[config.mk]
export PLATFORM = asap7
export DESIGN_NAME = glitch_free_div
export DESIGN_NICKNAME = d
export VERILOG_FILES = /design/src/rtl/glitch_free_pkg.sv /design/src/rtl/glitch_free_div.sv
export SDC_FILE = /design/constraint.sdc
export NUM_CORES = 1
export LEC_CHECK = 0
export BUFFER_PORTS_ARGS = -buffer_cell BUFx2_ASAP7_75t_R
export CORE_MARGIN = 2
export CORE_UTILIZATION = 35
export CORNER = TC
export DETAILED_ROUTE_END_ITERATION = 12
export PLACE_DENSITY = 0.6
export SLEW_MARGIN = 0
export SYNTH_ARGS = -nofsm -noshare
export SYNTH_HDL_FRONTEND = slang
export SYNTH_SLANG_ARGS = --single-unit
[constraint.sdc]
# times in ps, capacitances in fF
create_clock -name clk -period 408 [get_ports clk]
set_clock_uncertainty 15 [all_clocks]
set_input_delay 20.4 -clock clk [delete_from_list [all_inputs] [get_ports clk]]
set_output_delay 20.4 -clock clk [all_outputs]
set_load 0.5 [all_outputs]
[src/rtl/glitch_free_pkg.sv]
// Shared types and helpers for the glitch-free clock divider.
// Latency: none (types and pure functions only).
// Backpressure: not applicable.
package glitch_free_pkg;

  // Divider phase: stopped, or in the high / low half of a period.
  typedef enum logic [1:0] {
    ST_STOP = 2'd0,
    ST_HIGH = 2'd1,
    ST_LOW  = 2'd2
  } state_e;

  // Working width of the clamp helper; callers cast to and from their own width.
  localparam int CLAMP_W = 32;

  // A divide-by-1 cannot be built from a registered toggle, so it runs as divide-by-2.
  function automatic logic [CLAMP_W-1:0] clamp_ratio(input logic [CLAMP_W-1:0] ratio);
    return (ratio == CLAMP_W'(1)) ? CLAMP_W'(2) : ratio;
  endfunction

endpackage

[src/rtl/glitch_free_div.sv]
// Programmable clock divider whose ratio changes only at a period boundary.
// Latency: new ratio takes effect on the first high cycle after the boundary (STOP: 2 cycles after request).
// Backpressure: busy high while a request is pending; ratio_vld is ignored until it clears.
module glitch_free_div
  import glitch_free_pkg::*;
#(
  parameter int DIV_W     = 8,
  parameter int RST_RATIO = 2
) (
  input  logic             clk,
  input  logic             rst,
  input  logic [DIV_W-1:0] div_ratio,
  input  logic             ratio_vld,
  output logic             busy,
  output logic             ratio_ack,
  output logic [DIV_W-1:0] cur_ratio,
  output logic             clk_out,
  output logic             clk_en
);

  localparam logic [DIV_W-1:0] ONE         = DIV_W'(1);
  localparam logic [DIV_W-1:0] RST_RATIO_V = DIV_W'(clamp_ratio(CLAMP_W'(RST_RATIO)));
  // Reset parks the FSM on the last low cycle so the first free cycle starts a high phase.
  localparam state_e           RST_STATE   = (RST_RATIO == 0) ? ST_STOP : ST_LOW;

  state_e           state_q, state_d;
  logic [DIV_W-1:0] cnt_q, cnt_d;
  logic [DIV_W-1:0] cur_ratio_q, cur_ratio_d;
  logic [DIV_W-1:0] pend_q, pend_d;
  logic             busy_q, busy_d;
  logic             ack_q, ack_d;
  logic             clk_out_q, clk_out_d;
  logic             clk_en_q, clk_en_d;

  logic             boundary;
  logic             apply;
  logic [DIV_W-1:0] ratio_nxt;
  logic [DIV_W-1:0] req_clamped;

  // cnt holds remaining cycles of the phase minus one; high gets ceil(R/2), low floor(R/2).
  function automatic logic [DIV_W-1:0] high_load(input logic [DIV_W-1:0] r);
    return (r - ONE) >> 1;
  endfunction

  function automatic logic [DIV_W-1:0] low_load(input logic [DIV_W-1:0] r);
    return (r >> 1) - ONE;
  endfunction

  assign req_clamped = DIV_W'(clamp_ratio(CLAMP_W'(div_ratio)));
  assign boundary    = (state_q == ST_LOW) && (cnt_q == '0);
  assign apply       = busy_q && (boundary || (state_q == ST_STOP));
  assign ratio_nxt   = apply ? pend_q : cur_ratio_q;

  // Phase sequencing: a new ratio is only ever loaded when a high phase starts.
  always_comb begin
    state_d = state_q;
    cnt_d   = cnt_q;
    unique case (state_q)
      ST_STOP: begin
        if (apply && (pend_q != '0)) begin
          state_d = ST_HIGH;
          cnt_d   = high_load(pend_q);
        end
      end
      ST_HIGH: begin
        if (cnt_q == '0) begin
          state_d = ST_LOW;
          cnt_d   = low_load(cur_ratio_q);
        end else begin
          cnt_d = cnt_q - ONE;
        end
      end
      ST_LOW: begin
        if (cnt_q == '0) begin
          if (ratio_nxt == '0) begin
            state_d = ST_STOP;
            cnt_d   = '0;
          end else begin
            state_d = ST_HIGH;
            cnt_d   = high_load(ratio_nxt);
          end
        end else begin
          cnt_d = cnt_q - ONE;
        end
      end
      default: begin
        state_d = ST_STOP;
        cnt_d   = '0;
      end
    endcase
  end

  // Request handshake and registered outputs, all derived from the next state.
  always_comb begin
    busy_d      = busy_q;
    pend_d      = pend_q;
    if (apply) begin
      busy_d = 1'b0;
    end else if (ratio_vld && !busy_q) begin
      busy_d = 1'b1;
      pend_d = req_clamped;
    end
    ack_d       = apply;
    cur_ratio_d = ratio_nxt;
    clk_out_d   = (state_d == ST_HIGH);
    clk_en_d    = (state_d == ST_HIGH) && (state_q != ST_HIGH);
  end

  // State register; reset truncates any phase in progress and drops a pending request.
  always_ff @(posedge clk) begin
    if (rst) begin
      state_q     <= RST_STATE;
      cnt_q       <= '0;
      cur_ratio_q <= RST_RATIO_V;
      pend_q      <= '0;
      busy_q      <= 1'b0;
      ack_q       <= 1'b0;
      clk_out_q   <= 1'b0;
      clk_en_q    <= 1'b0;
    end else begin
      state_q     <= state_d;
      cnt_q       <= cnt_d;
      cur_ratio_q <= cur_ratio_d;
      pend_q      <= pend_d;
      busy_q      <= busy_d;
      ack_q       <= ack_d;
      clk_out_q   <= clk_out_d;
      clk_en_q    <= clk_en_d;
    end
  end

  assign busy      = busy_q;
  assign ratio_ack = ack_q;
  assign cur_ratio = cur_ratio_q;
  assign clk_out   = clk_out_q;
  assign clk_en    = clk_en_q;

endmodule
After elaboration in Yosys (flattened, before gate mapping)
Index checks and enable logic that the tools add are counted.
- input port bits: 11
- logic and storage cells: 44
- output and inout bits: 12
- flip-flop bits (word level): 30
- reductions and logical operators: 13
- multiplexer cells: 12
- bitwise gates (word level): 1
- equal/unequal tests: 6
- add/subtract/negate cells: 4
- operator list (cell ; count):
    $mux W8 ; 5
    $pmux W8 S3 ; 1
    $sub A8 B1 Y8 const B ; 3
    $logic_not A8 Y1 ; 2
    $eq A8 B1 Y1 const B ; 1
    $reduce_bool A8 Y1 ; 1
    $sub A7 B1 Y8 const B ; 1
    $mux W7 ; 1
    $mux W2 ; 3
    $pmux W2 S3 ; 1
    $logic_and A1 B1 Y1 ; 5
    $eq A2 B1 Y1 const B ; 2
    $ne A2 B1 Y1 const B ; 2
    $eq A2 B2 Y1 const B ; 1
    $logic_not A2 Y1 ; 1
    $reduce_and A2 Y1 ; 1
    $reduce_or A2 Y1 ; 1
    $logic_not A1 Y1 ; 1
    $logic_or A1 B1 Y1 ; 1
    $mux W1 ; 1
    $not A1 Y1 ; 1

Longest topological paths before layout
- depth after elaboration: 11
- gate-level depth with buffers: 9
- mapped depth without buffers: 7

Worst setup path before layout
OpenSTA, ideal clock, no wires.
- path kind: reg-to-reg
- from: register cnt_q[1]
- to: register clk_en_q (netlist: clk_en)
- path buffers: 1
- data required time: 372.9 ps
- slack: 58.6 ps
- stages on the path, launching flop included: 9
- data arrival time: 314.2 ps
- library setup time: 20.1 ps
- period minus slack after synthesis: 349.4 ps
- path through: DFFHQNx1 > AND5x2 > AO21x2 > AO221x2 > OA211x2 > BUFx6f > NAND2x2 > AND3x1 > OA211x2
- word-level cells in the longest chain between the ends: 11
- elaborated cells between the ends (all ways): 14
- classes of those cells: 1 x eq/ne; 6 x mux; 7 x reduce/logical
- RTL lines (element ; line ; source):
    start: declaration ; glitch_free_div.sv:27 ; logic [DIV_W-1:0] cnt_q, cnt_d;
    start signal: assignment ; glitch_free_div.sv:122 ; cnt_q <= cnt_d;
    $logic_not A8 Y1 * ; glitch_free_div.sv:50, glitch_free_div.sv:66, glitch_free_div.sv:74 ;
    $logic_and A1 B1 Y1 ; glitch_free_div.sv:50 ; assign boundary = (state_q == ST_LOW) && (cnt_q == '0);
    $logic_or A1 B1 Y1 ; glitch_free_div.sv:51 ; assign apply = busy_q && (boundary || (state_q == ST_STOP));
    $logic_and A1 B1 Y1 ; glitch_free_div.sv:51 ;
    $mux W8 ; glitch_free_div.sv:52 ; assign ratio_nxt = apply ? pend_q : cur_ratio_q;
    $logic_not A8 Y1 ; glitch_free_div.sv:75 ; if (ratio_nxt == '0) begin
    $mux W1 ; glitch_free_div.sv:75 ;
    $mux W2 ; glitch_free_div.sv:74 ; if (cnt_q == '0) begin
    $pmux W2 S3 * ; glitch_free_div.sv:58 ; unique case (state_q)
    $eq A2 B1 Y1 * ; glitch_free_div.sv:106 ; clk_en_d = (state_d == ST_HIGH) && (state_q != ST_HIGH);
    $logic_and A1 B1 Y1 * ; glitch_free_div.sv:106 ;
    end signal: assignment ; glitch_free_div.sv:128 ; clk_en_q <= clk_en_d;
    end: declaration ; glitch_free_div.sv:33 ; logic clk_en_q, clk_en_d;
Every way passes the cells marked *; elsewhere a longest branch is shown, timed or not.
A chain may end at the register's enable or synchronous reset.

Worst setup path in the final report
Same ends and word-level chain as after synthesis.

==> metrics <==
commonest cells after routing, fill and taps aside 46 x BUFx2, 29 x DFFHQNx1, 23 x NAND2x1; Max Clock Freq 2720 MHz; Starting Density 0.363; # fillers 445; post-DP HPWL 542 um; post-synth cell types 35; cell depth of the worst setup path 7; status finished clean; via count 2413; # DRC 0; Worst Hold Depth 5; Non-Filler Instances 367; origin of the critical flop-to-flop path cnt_q[1]$_SDFFE_PP0P_; worst path bufs/invs 0; Primary FF master, synth DFFHQNx1; Syn Nets 267; Placer Congestion 0.558; CP dominant cell by count OA211x2; R2R Setup Slk 40 ps; wire length on M4 50 um; critical-path cell list AND5x2, AO21x2, AO221x2, OA211x2, NAND2x2, AND3x1, OA211x2; Worst VDD drop 2740 uV; fin nets 309; row cnt 34; Core Area 85.8 um2; CTS clk-pin slew, worst paths 30 ps; die height 13.4 um; port bufs 22; drt total wl 712 um; routed wl M3 346 um; min-delay src div_ratio[1]; RR Endpoint clk_en$_SDFF_PP0_; DIE WIDTH 13.4 um; R2R cell count 7; final setup fails 0; unrepaired setup endpoints after global routing no; WP data required 433 ps; Pwr Density 17300 mW/mm2; CP max stage cell DFFHQNx1; routed length on M2 298 um; Hold Path End pend_q[1]$_SDFFE_PP0P_; TritonCTS Buffers 5; Seq cells post-synth 29; DIE AREA 181 um2; TritonRoute pass-1 iters 3; CP peak stage delay 76 ps; TritonCTS clock tree built; CTS HTree Levels 2; share of layout cells above drive strength 1 0.478; Final min period 368 ps; Crit path max-delay family compound AO/OA/AOI/OAI gates; Final Max Slew Viols 0; Root Buffer BUFx2; Clk Latency, worst-skew pair 51 ps; Total GRT Usage 0.0481; # diodes 0; Seq/Total Area, Yosys 0.271; setup TNS 0 ps; via density per instance 6.57; Syn-to-layout area delta 17.0%; worst-path fanout max 7; Setup CP Type reg -> reg; Leak 31.5 nW; commonest non-fill, non-tap cell in the layout BUFx2; yosys warns 1; async set-or-reset flop fraction in the synthesized netlist 0; Initial DRC Count 78; # resized after CTS 0; Ports 23; post-CTS setup buffer count 0; # hold bufs at CTS 14; post-route clock period utilization 0.903; clk sink count 29; largest net degree at the start of global routing 23; average wire per standard cell 1.94 um; Placed Cells incl. Taps 340; final hold vios 0; vias in the first global route 2254; syn avg cell area 0.122 um2; Startpoint Class flip-flop; post-route ant nets 0; MaxCap Viol Count 0; Synth Instances 256; type of the most critical hold path in -> reg; final global-route overflow total 0; worst path arrival time 393 ps; Cell Area, Synth 31.2 um2; Worst setup EP type flip-flop; measured slew at the worst slew-check pin 141 ps; Longest Clk Path Bufs 2; global-route wire length before repair 1130 um; Slew headroom 0.559
[Yosys cell counts (3+ instances only)]
library cell	n	area, um2
DFFHQNx1	29	8.46
NAND2x1	23	2.01
INVx1	20	0.875
AND2x2	19	1.66
AO21x1	19	1.66
OA211x2	19	2.22
AND3x1	18	1.57
XNOR2x2	15	2.41
OA21x2	14	1.43
BUFx2	11	0.802
NOR2x1	10	0.875
AND4x1	9	0.919
AOI21x1	6	0.700
OR2x2	6	0.525
OR3x1	6	0.525
AO221x1	5	0.729
AND4x2	3	0.350
[cell families (layout without fill, tap and decap cells)]
logic type	count (synthesis)	count (layout)	share of synthesized area
simple gates	101	101	0.304
compound gates	73	73	0.266
buf+inv	36	79	0.0706
flops	29	29	0.271
xor+xnor	17	17	0.0879
[metrics by stage]
stage,cell area [um2],utilization,hold WS (ps),setup slack (ps),power (W)
floorplan,31.2,-,24.5,58.6,0.000519
global placement,34.3,0.400,42.7,43.8,0.000567
detailed placement,34.3,0.400,42.8,42.9,0.000566
CTS,36.1,0.421,0.175,40.5,0.000629
global route,36.5,0.425,2.61,29.4,0.000656
finish,36.5,0.425,5.04,39.7,0.000630
[sequential cells by signal, indices dropped and copies added (netlist names)]
| signal | count |
|---|---|
| clk_en | 1 |
| clk_out | 1 |
| cnt_q | 8 |
| pend_q | 8 |
| ratio_ack | 1 |
| cur_ratio | 8 |
| busy | 1 |
| state_q | 1 |
[worst max-delay path by stage]
stage	from	end	slack, ps
final	cnt_q[1]$_SDFFE_PP0P_	clk_en$_SDFF_PP0_	40
after global routing	cnt_q[1]$_SDFFE_PP0P_	cnt_q[5]$_SDFFE_PP0P_	29
after CTS	cnt_q[2]$_SDFFE_PP0P_	clk_en$_SDFF_PP0_	41
after detailed placement	cnt_q[2]$_SDFFE_PP0P_	clk_en$_SDFF_PP0_	43
after global placement	cnt_q[4]$_SDFFE_PP0P_	clk_en$_SDFF_PP0_	44
after floorplan	cnt_q[1]$_SDFFE_PP0P_	clk_en$_SDFF_PP0_	59
[cell type report]
type,instances,area [um2],area share
multi-input cells,191,20.5,0.563
flip-flops and latches,29,8.46,0.232
repair buffers,50,3.78,0.104
well taps,68,1.98,0.0544
inverters,21,0.933,0.0256
clock buffers,8,0.802,0.0220
[power by group]
part / total, W / internal, W / switching (W)
Sequential: 0.000152 / 0.000124 / 0.0000279
Combinational: 0.000416 / 0.000222 / 0.000193
Clock: 0.0000625 / 0.0000315 / 0.0000309
Total: 0.000630 / 0.000378 / 0.000252
[worst reg2reg max path, stage by stage, from the launching register on]
cell	delay (ps)
DFFHQNx1	76
AND5x2	48
AO21x2	39
AO221x2	44
OA211x2	53
NAND2x2	25
AND3x1	30
OA211x2	27
[metal layers]
layer / GRT usage / vias to the layer above / share of wire
M4: 0.0149 / 18 / 0.070
M2: 0.111 / 1304 / 0.42
M5: 0.0108 / 0 / 0.022
M1: - / 990 / -
M6: 0 / 0 / 0
M7: 0 / - / 0
M3: 0.0960 / 101 / 0.49
Power figures use the tool's default switching activity.
